$ cat src/rtl/uart_pkg.sv
// Shared types and constants for the UART IO bridge.
package uart_pkg;

    typedef enum logic [1:0] {
        IDLE,
        START,
        DATA,
        STOP
    } uart_state_e;

    localparam logic START_BIT = 1'b0;
    localparam logic STOP_BIT  = 1'b1;
    localparam int   DATA_BITS = 8;

endpackage

$ cat src/rtl/uart_rx_fifo.sv
// Receive byte FIFO, power-of-two depth, extra pointer MSB for full/empty.
module uart_rx_fifo
    import uart_pkg::*;
#(
    parameter int DEPTH = 16
) (
    input  logic       clk,
    input  logic       rstn,
    input  logic       push,
    input  logic       pop,
    input  logic [7:0] din,
    output logic [7:0] dout,
    output logic       full,
    output logic       empty
);

    localparam int AW = $clog2(DEPTH);

    logic [AW:0] wr_ptr_q, wr_ptr_d;
    logic [AW:0] rd_ptr_q, rd_ptr_d;
    logic [7:0]  mem_q [DEPTH];
    logic        do_push;
    logic        do_pop;

    assign empty = (wr_ptr_q == rd_ptr_q);
    assign full  = (wr_ptr_q[AW] != rd_ptr_q[AW]) &&
                   (wr_ptr_q[AW-1:0] == rd_ptr_q[AW-1:0]);

    // A pop frees the slot a same-cycle push into a full FIFO needs.
    assign do_pop  = pop && !empty;
    assign do_push = push && (!full || do_pop);

    assign wr_ptr_d = wr_ptr_q + {{AW{1'b0}}, do_push};
    assign rd_ptr_d = rd_ptr_q + {{AW{1'b0}}, do_pop};
    assign dout     = mem_q[rd_ptr_q[AW-1:0]];

    always_ff @(posedge clk or negedge rstn) begin
        if (!rstn) begin
            wr_ptr_q <= '0;
            rd_ptr_q <= '0;
            for (int i = 0; i < DEPTH; i++) begin
                mem_q[i] <= '0;
            end
        end else begin
            wr_ptr_q <= wr_ptr_d;
            rd_ptr_q <= rd_ptr_d;
            if (do_push) begin
                mem_q[wr_ptr_q[AW-1:0]] <= din;
            end
        end
    end

endmodule

$ cat src/rtl/uart_io_bridge.sv
// 8N1 UART bridge for the IO unit byte handshakes.
// Define UART_RX_FIFO_EN for a FIFO receive buffer; else a single holding register.
module uart_io_bridge
    import uart_pkg::*;
#(
    parameter int CLK_PER_BIT   = 868,
    parameter int RX_FIFO_DEPTH = 16
) (
    input  logic       clk,
    input  logic       rstn,
    input  logic [7:0] io_out_data,
    input  logic       io_out_vld,
    output logic       io_out_rdy,
    output logic [7:0] io_in_data,
    output logic       io_in_vld,
    input  logic       io_in_rdy,
    input  logic       uart_rxd,
    output logic       uart_txd,
    output logic       rx_overrun,
    output logic       rx_frame_err
);

    localparam int CW = $clog2(CLK_PER_BIT);
    localparam logic [CW-1:0] BAUD_LAST = CW'(CLK_PER_BIT - 1);
    localparam logic [CW-1:0] HALF_LAST = CW'(CLK_PER_BIT / 2 - 1);
    localparam logic [2:0]    BIT_LAST  = 3'(DATA_BITS - 1);

    if (CLK_PER_BIT < 4 || RX_FIFO_DEPTH < 2 ||
        (RX_FIFO_DEPTH & (RX_FIFO_DEPTH - 1)) != 0) begin : g_param_err
        $error("uart_io_bridge: bad CLK_PER_BIT or RX_FIFO_DEPTH");
    end

    uart_state_e   tx_state_q;
    logic [CW-1:0] tx_cnt_q;
    logic [2:0]    tx_bit_q;
    logic [7:0]    tx_shift_q;
    logic          tx_txd_q;

    assign io_out_rdy = (tx_state_q == IDLE);
    assign uart_txd   = tx_txd_q;

    always_ff @(posedge clk or negedge rstn) begin
        if (!rstn) begin
            tx_state_q <= IDLE;
            tx_cnt_q   <= '0;
            tx_bit_q   <= '0;
            tx_shift_q <= '0;
            tx_txd_q   <= STOP_BIT;
        end else begin
            unique case (tx_state_q)
                IDLE: if (io_out_vld) begin
                    tx_shift_q <= io_out_data;
                    tx_cnt_q   <= '0;
                    tx_txd_q   <= START_BIT;
                    tx_state_q <= START;
                end
                START: if (tx_cnt_q == BAUD_LAST) begin
                    tx_cnt_q   <= '0;
                    tx_bit_q   <= '0;
                    tx_txd_q   <= tx_shift_q[0];
                    tx_state_q <= DATA;
                end else begin
                    tx_cnt_q <= tx_cnt_q + 1'b1;
                end
                DATA: if (tx_cnt_q == BAUD_LAST) begin
                    tx_cnt_q <= '0;
                    if (tx_bit_q == BIT_LAST) begin
                        tx_txd_q   <= STOP_BIT;
                        tx_state_q <= STOP;
                    end else begin
                        tx_bit_q   <= tx_bit_q + 1'b1;
                        tx_shift_q <= tx_shift_q >> 1;
                        tx_txd_q   <= tx_shift_q[1];
                    end
                end else begin
                    tx_cnt_q <= tx_cnt_q + 1'b1;
                end
                STOP: if (tx_cnt_q == BAUD_LAST) begin
                    tx_cnt_q   <= '0;
                    tx_state_q <= IDLE;
                end else begin
                    tx_cnt_q <= tx_cnt_q + 1'b1;
                end
            endcase
        end
    end

    logic [1:0]    sync_q;
    logic          rxs;
    uart_state_e   rx_state_q;
    logic [CW-1:0] rx_cnt_q;
    logic [2:0]    rx_bit_q;
    logic [7:0]    rx_shift_q;
    logic          push_q;
    logic [7:0]    push_data_q;
    logic          frame_err_q;

    assign rxs          = sync_q[1];
    assign rx_frame_err = frame_err_q;

    always_ff @(posedge clk or negedge rstn) begin
        if (!rstn) begin
            sync_q      <= 2'b11;
            rx_state_q  <= IDLE;
            rx_cnt_q    <= '0;
            rx_bit_q    <= '0;
            rx_shift_q  <= '0;
            push_q      <= 1'b0;
            push_data_q <= '0;
            frame_err_q <= 1'b0;
        end else begin
            sync_q <= {sync_q[0], uart_rxd};
            push_q <= 1'b0;
            unique case (rx_state_q)
                IDLE: if (rxs == START_BIT) begin
                    rx_cnt_q   <= '0;
                    rx_state_q <= START;
                end
                // Mid-bit resample rejects glitches shorter than half a bit.
                START: if (rx_cnt_q == HALF_LAST) begin
                    rx_cnt_q   <= '0;
                    rx_bit_q   <= '0;
                    rx_state_q <= (rxs == START_BIT) ? DATA : IDLE;
                end else begin
                    rx_cnt_q <= rx_cnt_q + 1'b1;
                end
                DATA: if (rx_cnt_q == BAUD_LAST) begin
                    rx_cnt_q   <= '0;
                    rx_shift_q <= {rxs, rx_shift_q[7:1]};
                    rx_bit_q   <= rx_bit_q + 1'b1;
                    if (rx_bit_q == BIT_LAST) begin
                        rx_state_q <= STOP;
                    end
                end else begin
                    rx_cnt_q <= rx_cnt_q + 1'b1;
                end
                STOP: if (rx_cnt_q == BAUD_LAST) begin
                    rx_cnt_q   <= '0;
                    rx_state_q <= IDLE;
                    if (rxs == STOP_BIT) begin
                        push_q      <= 1'b1;
                        push_data_q <= rx_shift_q;
                    end else begin
                        frame_err_q <= 1'b1;
                    end
                end else begin
                    rx_cnt_q <= rx_cnt_q + 1'b1;
                end
            endcase
        end
    end

    logic pop;
    logic buf_full;
    logic overrun_q;

    assign pop        = io_in_vld && io_in_rdy;
    assign rx_overrun = overrun_q;

`ifdef UART_RX_FIFO_EN
    logic fifo_empty;

    uart_rx_fifo #(
        .DEPTH(RX_FIFO_DEPTH)
    ) u_rx_fifo (
        .clk  (clk),
        .rstn (rstn),
        .push (push_q),
        .pop  (pop),
        .din  (push_data_q),
        .dout (io_in_data),
        .full (buf_full),
        .empty(fifo_empty)
    );

    assign io_in_vld = !fifo_empty;
`else
    logic [7:0] hold_q;
    logic       hold_vld_q;

    assign buf_full   = hold_vld_q;
    assign io_in_vld  = hold_vld_q;
    assign io_in_data = hold_q;

    always_ff @(posedge clk or negedge rstn) begin
        if (!rstn) begin
            hold_q     <= '0;
            hold_vld_q <= 1'b0;
        end else if (push_q && (!hold_vld_q || pop)) begin
            hold_q     <= push_data_q;
            hold_vld_q <= 1'b1;
        end else if (pop) begin
            hold_vld_q <= 1'b0;
        end
    end
`endif

    always_ff @(posedge clk or negedge rstn) begin
        if (!rstn) begin
            overrun_q <= 1'b0;
        end else if (push_q && buf_full && !pop) begin
            overrun_q <= 1'b1;
        end
    end

endmodule

$ cat config.mk
export PLATFORM = ihp-sg13g2
export DESIGN_NAME = uart_io_bridge
export DESIGN_NICKNAME = d
export VERILOG_FILES = /design/src/rtl/uart_pkg.sv /design/src/rtl/uart_rx_fifo.sv /design/src/rtl/uart_io_bridge.sv
export SDC_FILE = /design/constraint.sdc
export NUM_CORES = 1
export LEC_CHECK = 0
export BUFFER_PORTS_ARGS = -buffer_cell sg13g2_buf_2
export CAP_MARGIN = 20
export CORE_ASPECT_RATIO = 0.9
export CORE_MARGIN = 25
export CORE_UTILIZATION = 53
export DETAILED_ROUTE_END_ITERATION = 10
export PLACE_DENSITY = 0.89
export SLEW_MARGIN = 40
export SYNTH_ARGS = -nofsm -noshare
export SYNTH_HDL_FRONTEND = slang
export SYNTH_SLANG_ARGS = --single-unit
$ cat constraint.sdc
create_clock -name clk -period 1.13 [get_ports clk]
set_input_delay 0.226 -clock clk [delete_from_list [all_inputs] [get_ports clk]]
set_output_delay 0.226 -clock clk [all_outputs]
set_load 0.05 [all_outputs]
==> results of run 1 <==
[final timing paths]
check                           depth (start not counted)        endpoint  slack [ns]      startpoint
worst max-delay path                                   11     rx_cnt_q[1]       -0.04     rx_cnt_q[1]
max in group asynchronous                               3  push_data_q[3]        0.63            rstn
worst max register to register                         11     rx_cnt_q[1]       -0.04     rx_cnt_q[1]
min in group asynchronous                               1     tx_cnt_q[7]        0.14            rstn
worst min-delay path                                    3   tx_shift_q[7]        0.08  io_out_data[7]
worst min register to register                          0       sync_q[1]        0.20       sync_q[0]
[per-layer routing]
layer	track usage, %	vias up
Metal1	-	1395
Metal2	14.5	1194
Metal3	9.37	80
Metal4	0.173	0
Metal5	0	-
[layout make-up]
| cell class | count | area [um^2] |
|---|---|---|
| Inverter | 15 | 94.3 |
| Sequential cell | 69 | 3400 |
| Clock inverter | 11 | 59.9 |
| Fill cell | 505 | 3600 |
| Timing Repair Buffer | 112 | 973 |
| Multi-Input combinational cell | 210 | 2410 |
| Clock buffer | 19 | 406 |
[what timing repair did]
action	4_1_cts	5_1_grt
hold endpoints to repair	1	0
setup endpoints to repair	10	39
gates resized for setup	9	17
pin swaps	2	26
setup buffers	2	40
hold buffers	1	0
[per-stage QoR]
step                worst slack [ns]  power (mW)  hold WS [ns]  cells
detailed placement           -0.0312        3.83         0.186    364
global route                  -0.147        5.95        0.0653    436
finish                       -0.0371        5.74        0.0822    436
floorplan                    -0.0198        3.68         0.184    304
CTS                          0.00371        5.65        0.0664    397
global placement              0.0369        3.81         0.185    364
[sequential cells by signal, indices dropped and copies added, names as in the netlist]
| register | cells |
|---|---|
| rx_cnt_q | 10 |
| tx_cnt_q | 10 |
| io_in_data | 8 |
| push_data_q | 8 |
| rx_shift_q | 8 |
| tx_shift_q | 8 |
| rx_bit_q | 3 |
| tx_bit_q | 3 |
| rx_state_q | 2 |
| sync_q | 2 |
| tx_state_q | 2 |
| io_in_vld | 1 |
| push_q | 1 |
| rx_frame_err | 1 |
| rx_overrun | 1 |
| uart_txd | 1 |
[critical path, cell delays in order, from the launching register on]
cell      delay (ns)
dfrbpq_2        0.21
buf_1           0.08
buf_1           0.07
buf_1           0.07
buf_1           0.07
buf_1           0.08
buf_1           0.08
buf_1           0.07
buf_1           0.07
buf_1           0.08
xnor2_1         0.07
o21ai_1         0.10
[power by group]
| group | internal [mW] | switching [mW] |
|---|---|---|
| combinational | 0.232 | 0.232 |
| sequential | 3.40 | 0.0671 |
| clock | 1.11 | 0.697 |
[synthesized netlist by cell type (all sizes together)]
master  instances
and2            3
mux2           37
xor2            7
a22oi           4
nand2          22
nand2b          5
nor4            3
or3             3
nand3          16
nand3b          2
a21o            6
or4             2
and3            1
and4            2
o21ai          30
nor2           22
nand4           6
a21oi          17
or2             3
xnor2           4
dfrbpq         69
inv            15
buf            10
nor2b           4
a221oi          3
nor3            8
[kinds of logic after synthesis]
logic type | Yosys count | synth area share (%)
buffers and inverters | 25 | 3.59
xor gates and xnor gates | 11 | 2.68
and+or+nand+nor | 102 | 15.9
DFF | 69 | 56.7
AOI/OAI and AO/OA | 60 | 9.88
muxes | 37 | 11.3
==> flow_metrics.py, run 1 <==
metrics = {
    "final_layout": {
        "layout.cells.most_common": "buf_1",
        "syn2layout_area_growth_pct": 23.1,
        "insertedDiodeCount": 0,
        "final_util_pct": 67.1,
        "nets": 438,
        "postLayoutCellArea_mm2": 0.00734,
        "most_frequent_cells_in_the_layout": "76 x buf_1, 58 x dfrbpq_1, 37 x mux2_1",
        "final_layout_size_suffix_gt1_share_pct": 19.3,
    },
    "grt": {
        "global_route.usage.total_pct": 5.84,
        "grt_max_degree": 17,
        "antenna_found_initial": 0,
        "wire_length_of_the_first_global_routing_pass_um": 16100,
        "first_global_vias": 2617,
        "overflow": 0,
    },
    "detailed_routing": {
        "detail_route.drc_violations": 0,
        "wl_metal3_um": 4590,
        "route.top_layer_used": "Metal4",
        "wl_um": 10400,
        "metal4WireLength_um": 377,
        "antenna_violating_nets_post_route": 0,
        "avgRoutedWirePerCell_um": 23.7,
        "avgViaCountPerCell": 6.12,
        "drt-pass1-iter-count": 4,
        "metal2_length_um": 5380,
        "detail_route.iter0.violations": 212,
        "vias_after_detailed_routing": 2669,
    },
    "sta": {
        "period_needed_ns": 1.17,
        "rsz0062_at_grt": "true",
        "clock.fmax_mhz": 857,
        "final-max-slew-violation-count": 0,
        "fanout_violations": 1,
        "max-slew-margin-rel_pct": 87.3,
        "finalSetupTns_ns": -0.0371,
        "fin_ws_ns": -0.0371,
        "finalSetupViolations": 1,
        "tightestPinTransition_ns": 0.318,
        "period_share_pct": 103,
        "final_number_of_hold_violating_endpoints": 0,
        "clock-skew-final_ns": 0.00434,
    },
    "critical_path": {
        "worstSetupPathType": "flop to flop",
        "crit_path_start_kind": "flop",
        "cp_endpoint_kind": "flop",
        "timing.critical_path.fanout_max": 7,
        "worstPathArrival_ns": 1.36,
        "cp_data_required_time_ns": 1.33,
    },
    "die": {
        "die_w_um": 162,
        "rows": 26,
        "core_area_mm2": 0.0109,
        "die_h_um": 151,
        "n_tap_cell": 0,
        "initial_utilization_pct": 54.5,
        "dieArea_mm2": 0.0244,
        "io_pins": 26,
    },
    "clock_tree": {
        "clock_tree.htree_level_count": 4,
        "clkLatencyLatePin_ns": 0.33,
        "tritoncts": "done",
        "clock_tree.buffer_depth": 2,
        "path_clk_slew_ns": 0.03,
        "tritoncts_num_sinks": 69,
        "cts_bufs_inserted": 17,
        "clockRootBuffer": "buf_4",
    },
    "synth": {
        "synth_top_area_share_pct": 56.7,
        "total_of_flip_flops_plus_latches_after_synthesis": 69,
        "synthCells": 304,
        "synth_area_leader_cell": "dfrbpq_1",
        "yosys_warnings": 1,
        "synth.top_cells.by_area": "dfrbpq_1 57%, mux2_1 11%, o21ai_1 4.6%",
        "synthesized_area_divided_by_synthesized_cell_count_um2": 19.6,
        "synthDistinctLibCells": 34,
        "synth_sequential_area_ratio_pct": 56.7,
        "syn_area_mm2": 0.00597,
        "synth_nets": 317,
    },
    "power_and_ir_drop": {
        "power.leakage_nw": 277,
        "pwr_density_cell_mw_per_mm2": 782,
        "peak_ir_drop_on_the_vdd_network_uv": 18000,
    },
    "place": {
        "place_hpwl_um": 7220,
        "gp_congestion": 0.512,
        "buffer_ports.inserted": 25,
        "placed_cell_area_mm2": 0.00647,
    },
    "run_status": {
        "violations_in_the_final_reports": "max-fanout violations, negative setup slack",
        "result_of_the_run": "finished, violations left",
    },
    "flow_run": {
        "timing.max_cap.violations": 0,
    },
    "worst_hold_path": {
        "timing.hold.worst.class": "input pin to flop",
    },
}
No activity file was read; power rests on OpenSTA's default activity.
==> inputs of run 2 (changes only) <==
--- a/config.mk
+++ b/config.mk
@@ -9,9 +9,10 @@
 export CAP_MARGIN = 20
 export CORE_ASPECT_RATIO = 0.9
 export CORE_MARGIN = 25
-export CORE_UTILIZATION = 53
+export CORE_UTILIZATION = 55
+export CTS_BUF_LIST = sg13g2_buf_4 sg13g2_buf_8
 export DETAILED_ROUTE_END_ITERATION = 10
-export PLACE_DENSITY = 0.89
+export PLACE_DENSITY = 0.92
 export SLEW_MARGIN = 40
 export SYNTH_ARGS = -nofsm -noshare
 export SYNTH_HDL_FRONTEND = slang
==> run 2 against run 1 <==
  * The flow still finishes with violations (max-fanout violations, negative setup slack)
  * Flip-flop and latch count is the same
  * Utilization increased by 3.5 points
  * First-iteration DRC count is 51% higher
  * Die area decreased by 2.5%
  * Worst hold slack improved by 0.015 ns
  * Critical path depth is 5 lower
  * Wire length grew 5.1%
  * Count of clock-buffer cells in the layout is 2 lower
==> flow_metrics.py, run 2 (synthesized netlist as in run 1, its figures left out) <==
metrics = {
    "run_status": {
        "result_of_the_run": "finished, violations left",
        "violations_in_the_final_reports": "max-fanout violations, negative setup slack",
    },
    "worst_hold_path": {
        "min_to": "tx_shift_q[7]",
        "timing.hold.worst.class": "input pin to flop",
        "timing.hold.worst.start": "io_out_data[7]",
        "worstHoldPathCells": 3,
    },
    "detailed_routing": {
        "detail_route.drc_violations": 0,
        "wl_um": 10900,
        "vias_after_detailed_routing": 2687,
        "avgRoutedWirePerCell_um": 25.8,
        "antenna_violating_nets_post_route": 0,
        "drt-pass1-iter-count": 4,
        "avgViaCountPerCell": 6.37,
        "detail_route.iter0.violations": 320,
    },
    "critical_path": {
        "worst_r2r_startpoint": "tx_cnt_q[9]",
        "worstSetupPathType": "flop to flop",
        "worstPathArrival_ns": 1.42,
        "cp_endpoint_kind": "flop",
        "crit_path_start_kind": "flop",
        "timing.critical_path.fanout_max": 3,
        "worst_r2r_path_depth": 6,
        "cp_data_required_time_ns": 1.35,
        "reg2reg_slack_ns": -0.08,
        "worst_r2r_endpoint": "tx_shift_q[5]",
    },
    "final_layout": {
        "layout.cells.non_filler": 422,
        "final_layout_size_suffix_gt1_share_pct": 20.1,
        "layout.cells.most_common": "dfrbpq_1",
        "insertedDiodeCount": 0,
        "postLayoutCellArea_mm2": 0.00727,
        "nets": 422,
        "reg.largest.list": "rx_cnt_q x10, tx_cnt_q x10",
        "final_util_pct": 70.6,
        "syn2layout_area_growth_pct": 21.9,
        "most_frequent_cells_in_the_layout": "60 x dfrbpq_1, 56 x buf_1, 37 x mux2_1",
    },
    "die": {
        "io_pins": 26,
        "core_area_mm2": 0.0103,
        "die_w_um": 160,
        "die_h_um": 149,
        "n_tap_cell": 0,
        "initial_utilization_pct": 57.9,
        "dieArea_mm2": 0.0238,
        "rows": 25,
    },
    "sta": {
        "period_share_pct": 107,
        "clock-skew-final_ns": 0.00575,
        "finalSetupViolations": 17,
        "finalSetupTns_ns": -0.540,
        "fanout_violations": 1,
        "fin_ws_ns": -0.0798,
        "final-max-slew-violation-count": 0,
        "final_number_of_hold_violating_endpoints": 0,
        "worst_hold_slack_ns": 0.0975,
        "rsz0062_at_grt": "true",
        "period_needed_ns": 1.21,
        "max-slew-margin-rel_pct": 87.5,
        "tightestPinTransition_ns": 0.314,
        "clock.fmax_mhz": 827,
    },
    "place": {
        "place_hpwl_um": 7070,
        "cell_count_after_placement": 364,
        "placed_cell_area_mm2": 0.00645,
        "place_ws_ns": -0.0530,
        "gp_congestion": 0.498,
        "buffer_ports.inserted": 25,
    },
    "power_and_ir_drop": {
        "power.leakage_nw": 249,
        "total_power_mw": 5.66,
        "peak_ir_drop_on_the_vdd_network_uv": 8570,
        "pwr_density_cell_mw_per_mm2": 778,
    },
    "clock_tree": {
        "tritoncts": "done",
        "tritoncts_num_sinks": 69,
        "cts_bufs_inserted": 17,
        "clock_tree.htree_level_count": 4,
        "path_clk_slew_ns": 0.03,
        "clock_tree.buffer_depth": 2,
        "clockRootBuffer": "buf_4",
        "clkLatencyLatePin_ns": 0.34,
    },
    "grt": {
        "antenna_found_initial": 0,
        "overflow": 0,
        "global_route.usage.total_pct": 5.83,
        "first_global_vias": 2578,
        "grt_max_degree": 17,
        "wire_length_of_the_first_global_routing_pass_um": 15900,
    },
    "flow_run": {
        "timing.max_cap.violations": 0,
    },
}
==> run 2: final cells by class <==
type	count	area [um^2]
flip-flops and latches	69	3400
clock inverters	15	81.6
inverters	15	96.2
multi-input cells	210	2410
clock buffers	17	392
fillers	413	3030
repair buffers	96	898
==> run 2: worst max path at each step <==
stage | start | end | cells after the start
after floorplan | rx_state_q[1] | rx_shift_q[7] | 7
after global placement | rx_state_q[1] | rx_bit_q[2] | 6
after detailed placement | tx_cnt_q[9] | tx_shift_q[4] | 5
after CTS | rx_state_q[1] | rx_bit_q[2] | 6
after global routing | tx_cnt_q[9] | tx_shift_q[5] | 6
final | tx_cnt_q[9] | tx_shift_q[5] | 6
==> run 2: per-layer routing <==
layer | wire, um | track usage [%] | up-vias
Metal1 | - | - | 1356
Metal2 | 5550 | 14.7 | 1220
Metal3 | 4590 | 9.16 | 109
Metal4 | 722 | 0.192 | 2
Metal5 | 10 | 0 | -
==> run 2: timing repair <==
action / CTS / global route
hold buffers: 1 / 0
endpoints found under the hold margin: 1 / 0
endpoints found under the setup margin: 13 / 41
setup buffers: 7 / 20
resized for setup: 8 / 19
pin swaps: 3 / 17
==> run 2: report_power, final <==
| part | total [mW] | switching, mW | internal, mW |
|---|---|---|---|
| clock | 1.82 | 0.714 | 1.11 |
| sequential | 3.46 | 0.0626 | 3.40 |
| combinational | 0.374 | 0.195 | 0.180 |
==> run 2: critical path, cell delays in order (launching register included) <==
cell,delay (ns)
dfrbpq_2,0.20
nand4_1,0.19
nor3_2,0.20
a21oi_2,0.11
nor2_2,0.10
buf_2,0.12
mux2_1,0.17
==> inputs of run 3 (changes only) <==
--- a/config.mk
+++ b/config.mk
@@ -13,6 +13,7 @@
 export CTS_BUF_LIST = sg13g2_buf_4 sg13g2_buf_8
 export DETAILED_ROUTE_END_ITERATION = 10
 export PLACE_DENSITY = 0.92
+export RECOVER_POWER = 50
 export SLEW_MARGIN = 40
 export SYNTH_ARGS = -nofsm -noshare
 export SYNTH_HDL_FRONTEND = slang
==> run 3 against run 2 <==
  * The flow still finishes with violations (max-fanout violations, negative setup slack)
  * Critical path type unchanged
  * Combinational power decreased by 1%
  * Power about the same
  * Largest power group unchanged
  * Via count increased by 0.19%
==> flow_metrics.py, run 3 (synthesized netlist as in run 1, its figures left out) <==
metrics = {
    "die": {
        "initial_utilization_pct": 57.9,
        "rows": 25,
        "io_pins": 26,
        "core_area_mm2": 0.0103,
        "die_w_um": 160,
        "n_tap_cell": 0,
        "die_h_um": 149,
        "dieArea_mm2": 0.0238,
    },
    "place": {
        "gp_congestion": 0.498,
        "placed_cell_area_mm2": 0.00645,
        "cell_count_after_placement": 364,
        "buffer_ports.inserted": 25,
        "place_hpwl_um": 7070,
        "place_ws_ns": -0.0530,
    },
    "final_layout": {
        "most_frequent_cells_in_the_layout": "62 x buf_1, 60 x dfrbpq_1, 37 x mux2_1",
        "final_util_pct": 70.4,
        "layout.cells.most_common": "buf_1",
        "syn2layout_area_growth_pct": 21.4,
        "nets": 422,
        "final_layout_size_suffix_gt1_share_pct": 18.7,
        "reg.largest.list": "rx_cnt_q x10, tx_cnt_q x10",
        "insertedDiodeCount": 0,
        "layout.cells.non_filler": 422,
        "postLayoutCellArea_mm2": 0.00724,
    },
    "detailed_routing": {
        "vias_after_detailed_routing": 2692,
        "wl_um": 10800,
        "detail_route.iter0.violations": 282,
        "avgRoutedWirePerCell_um": 25.7,
        "avgViaCountPerCell": 6.38,
        "antenna_violating_nets_post_route": 0,
        "detail_route.drc_violations": 0,
        "drt-pass1-iter-count": 4,
    },
    "power_and_ir_drop": {
        "power.internal_mw": 4.68,
        "total_power_mw": 5.65,
        "power.combinational.fraction_pct": 6.5,
        "p_switching_mw": 0.971,
        "seq_power_share_pct": 61.2,
        "power.leakage_nw": 250,
        "pwr_density_cell_mw_per_mm2": 780,
        "peak_ir_drop_on_the_vdd_network_uv": 8560,
        "clock_power_share_pct": 32.2,
        "swShare_pct": 17.2,
    },
    "sta": {
        "tightestPinTransition_ns": 0.318,
        "clock-skew-final_ns": 0.00606,
        "max-slew-margin-rel_pct": 87.3,
        "fin_ws_ns": -0.0862,
        "final_number_of_hold_violating_endpoints": 0,
        "final-max-slew-violation-count": 0,
        "worst_hold_slack_ns": 0.0962,
        "clock.fmax_mhz": 822,
        "period_needed_ns": 1.22,
        "finalSetupTns_ns": -0.573,
        "fanout_violations": 1,
        "finalSetupViolations": 16,
        "rsz0062_at_grt": "true",
        "period_share_pct": 108,
    },
    "flow_run": {
        "timing.max_cap.violations": 0,
    },
    "critical_path": {
        "timing.critical_path.fanout_max": 3,
        "worstSetupPathType": "flop to flop",
        "cp_data_required_time_ns": 1.34,
        "path_cells": "nand4_1 > nor3_2 > a21oi_2 > nor2_2 > buf_2 > mux2_1",
        "crit_path_max_incr_delay_ns": 0.20,
        "critical_path.top_delay_family": "simple AND/OR/NAND/NOR gates",
        "cp_endpoint_kind": "flop",
        "crit_path_start_kind": "flop",
        "crit_buf_inv": 1,
        "crit_path_top_delay_cell": "dfrbpq_2",
        "worstPathArrival_ns": 1.43,
    },
    "clock_tree": {
        "clockRootBuffer": "buf_4",
        "clock_tree.htree_level_count": 4,
        "path_clk_slew_ns": 0.03,
        "tritoncts_num_sinks": 69,
        "tritoncts": "done",
        "clkLatencyLatePin_ns": 0.34,
        "clock_tree.buffer_depth": 2,
        "cts_bufs_inserted": 17,
    },
    "run_status": {
        "result_of_the_run": "finished, violations left",
        "violations_in_the_final_reports": "max-fanout violations, negative setup slack",
    },
    "grt": {
        "overflow": 0,
        "wire_length_of_the_first_global_routing_pass_um": 15900,
        "global_route.usage.total_pct": 5.83,
        "first_global_vias": 2578,
        "grt_max_degree": 17,
        "antenna_found_initial": 0,
    },
    "worst_hold_path": {
        "timing.hold.worst.class": "input pin to flop",
    },
}
-- run 3: final timing paths --
check / from / end / slack, ns / cells after the start
worst max-delay path: tx_cnt_q[9] / tx_shift_q[5] / -0.09 / 6
worst min-delay path: io_out_data[7] / tx_shift_q[7] / 0.1 / 3
worst max register to register: tx_cnt_q[9] / tx_shift_q[5] / -0.09 / 6
worst min register to register: sync_q[0] / sync_q[1] / 0.19 / 0
max in group asynchronous: rstn / rx_shift_q[0] / 0.39 / 3
min in group asynchronous: rstn / rx_bit_q[2] / 0.23 / 1
-- run 3: worst reg2reg max path, stage delays in order (launching register included) --
cell	delay (ns)
dfrbpq_2	0.20
nand4_1	0.19
nor3_2	0.20
a21oi_2	0.11
nor2_2	0.10
buf_2	0.13
mux2_1	0.17
-- run 3: cell type report --
class,count,area [um^2]
clock buffers,17,392
clock inverters,15,81.6
fillers,414,3050
inverters,15,96.2
multi-input cells,210,2410
flip-flops and latches,69,3400
repair buffers,96,873
-- run 3: power by group through the flow --
stage | combinational (mW) | sequential [mW] | clock, mW
6_report | 0.369 | 3.46 | 1.82
2_1_floorplan | 0.192 | 3.49 | 0
4_1_cts | 0.354 | 3.45 | 1.85
3_5_place_dp | 0.349 | 3.49 | 0
3_3_place_gp | 0.333 | 3.48 | 0
5_1_grt | 0.406 | 3.47 | 1.97
-- run 3: layer usage --
metal   GRT usage [%]  vias to the layer above  wire length [um]
Metal5              0                        -                 8
Metal4          0.192                        3               584
Metal3           9.16                      105              4560
Metal2           14.7                     1227              5690
Metal1              -                     1357                 -
-- run 3: timing repair --
action,CTS,global route
gates cloned,0,0
endpoints found under the hold margin,1,0
hold buffers,1,0
gates resized for setup,8,19
setup buffers,7,20
pin swaps,3,17
setup endpoints to repair,13,41
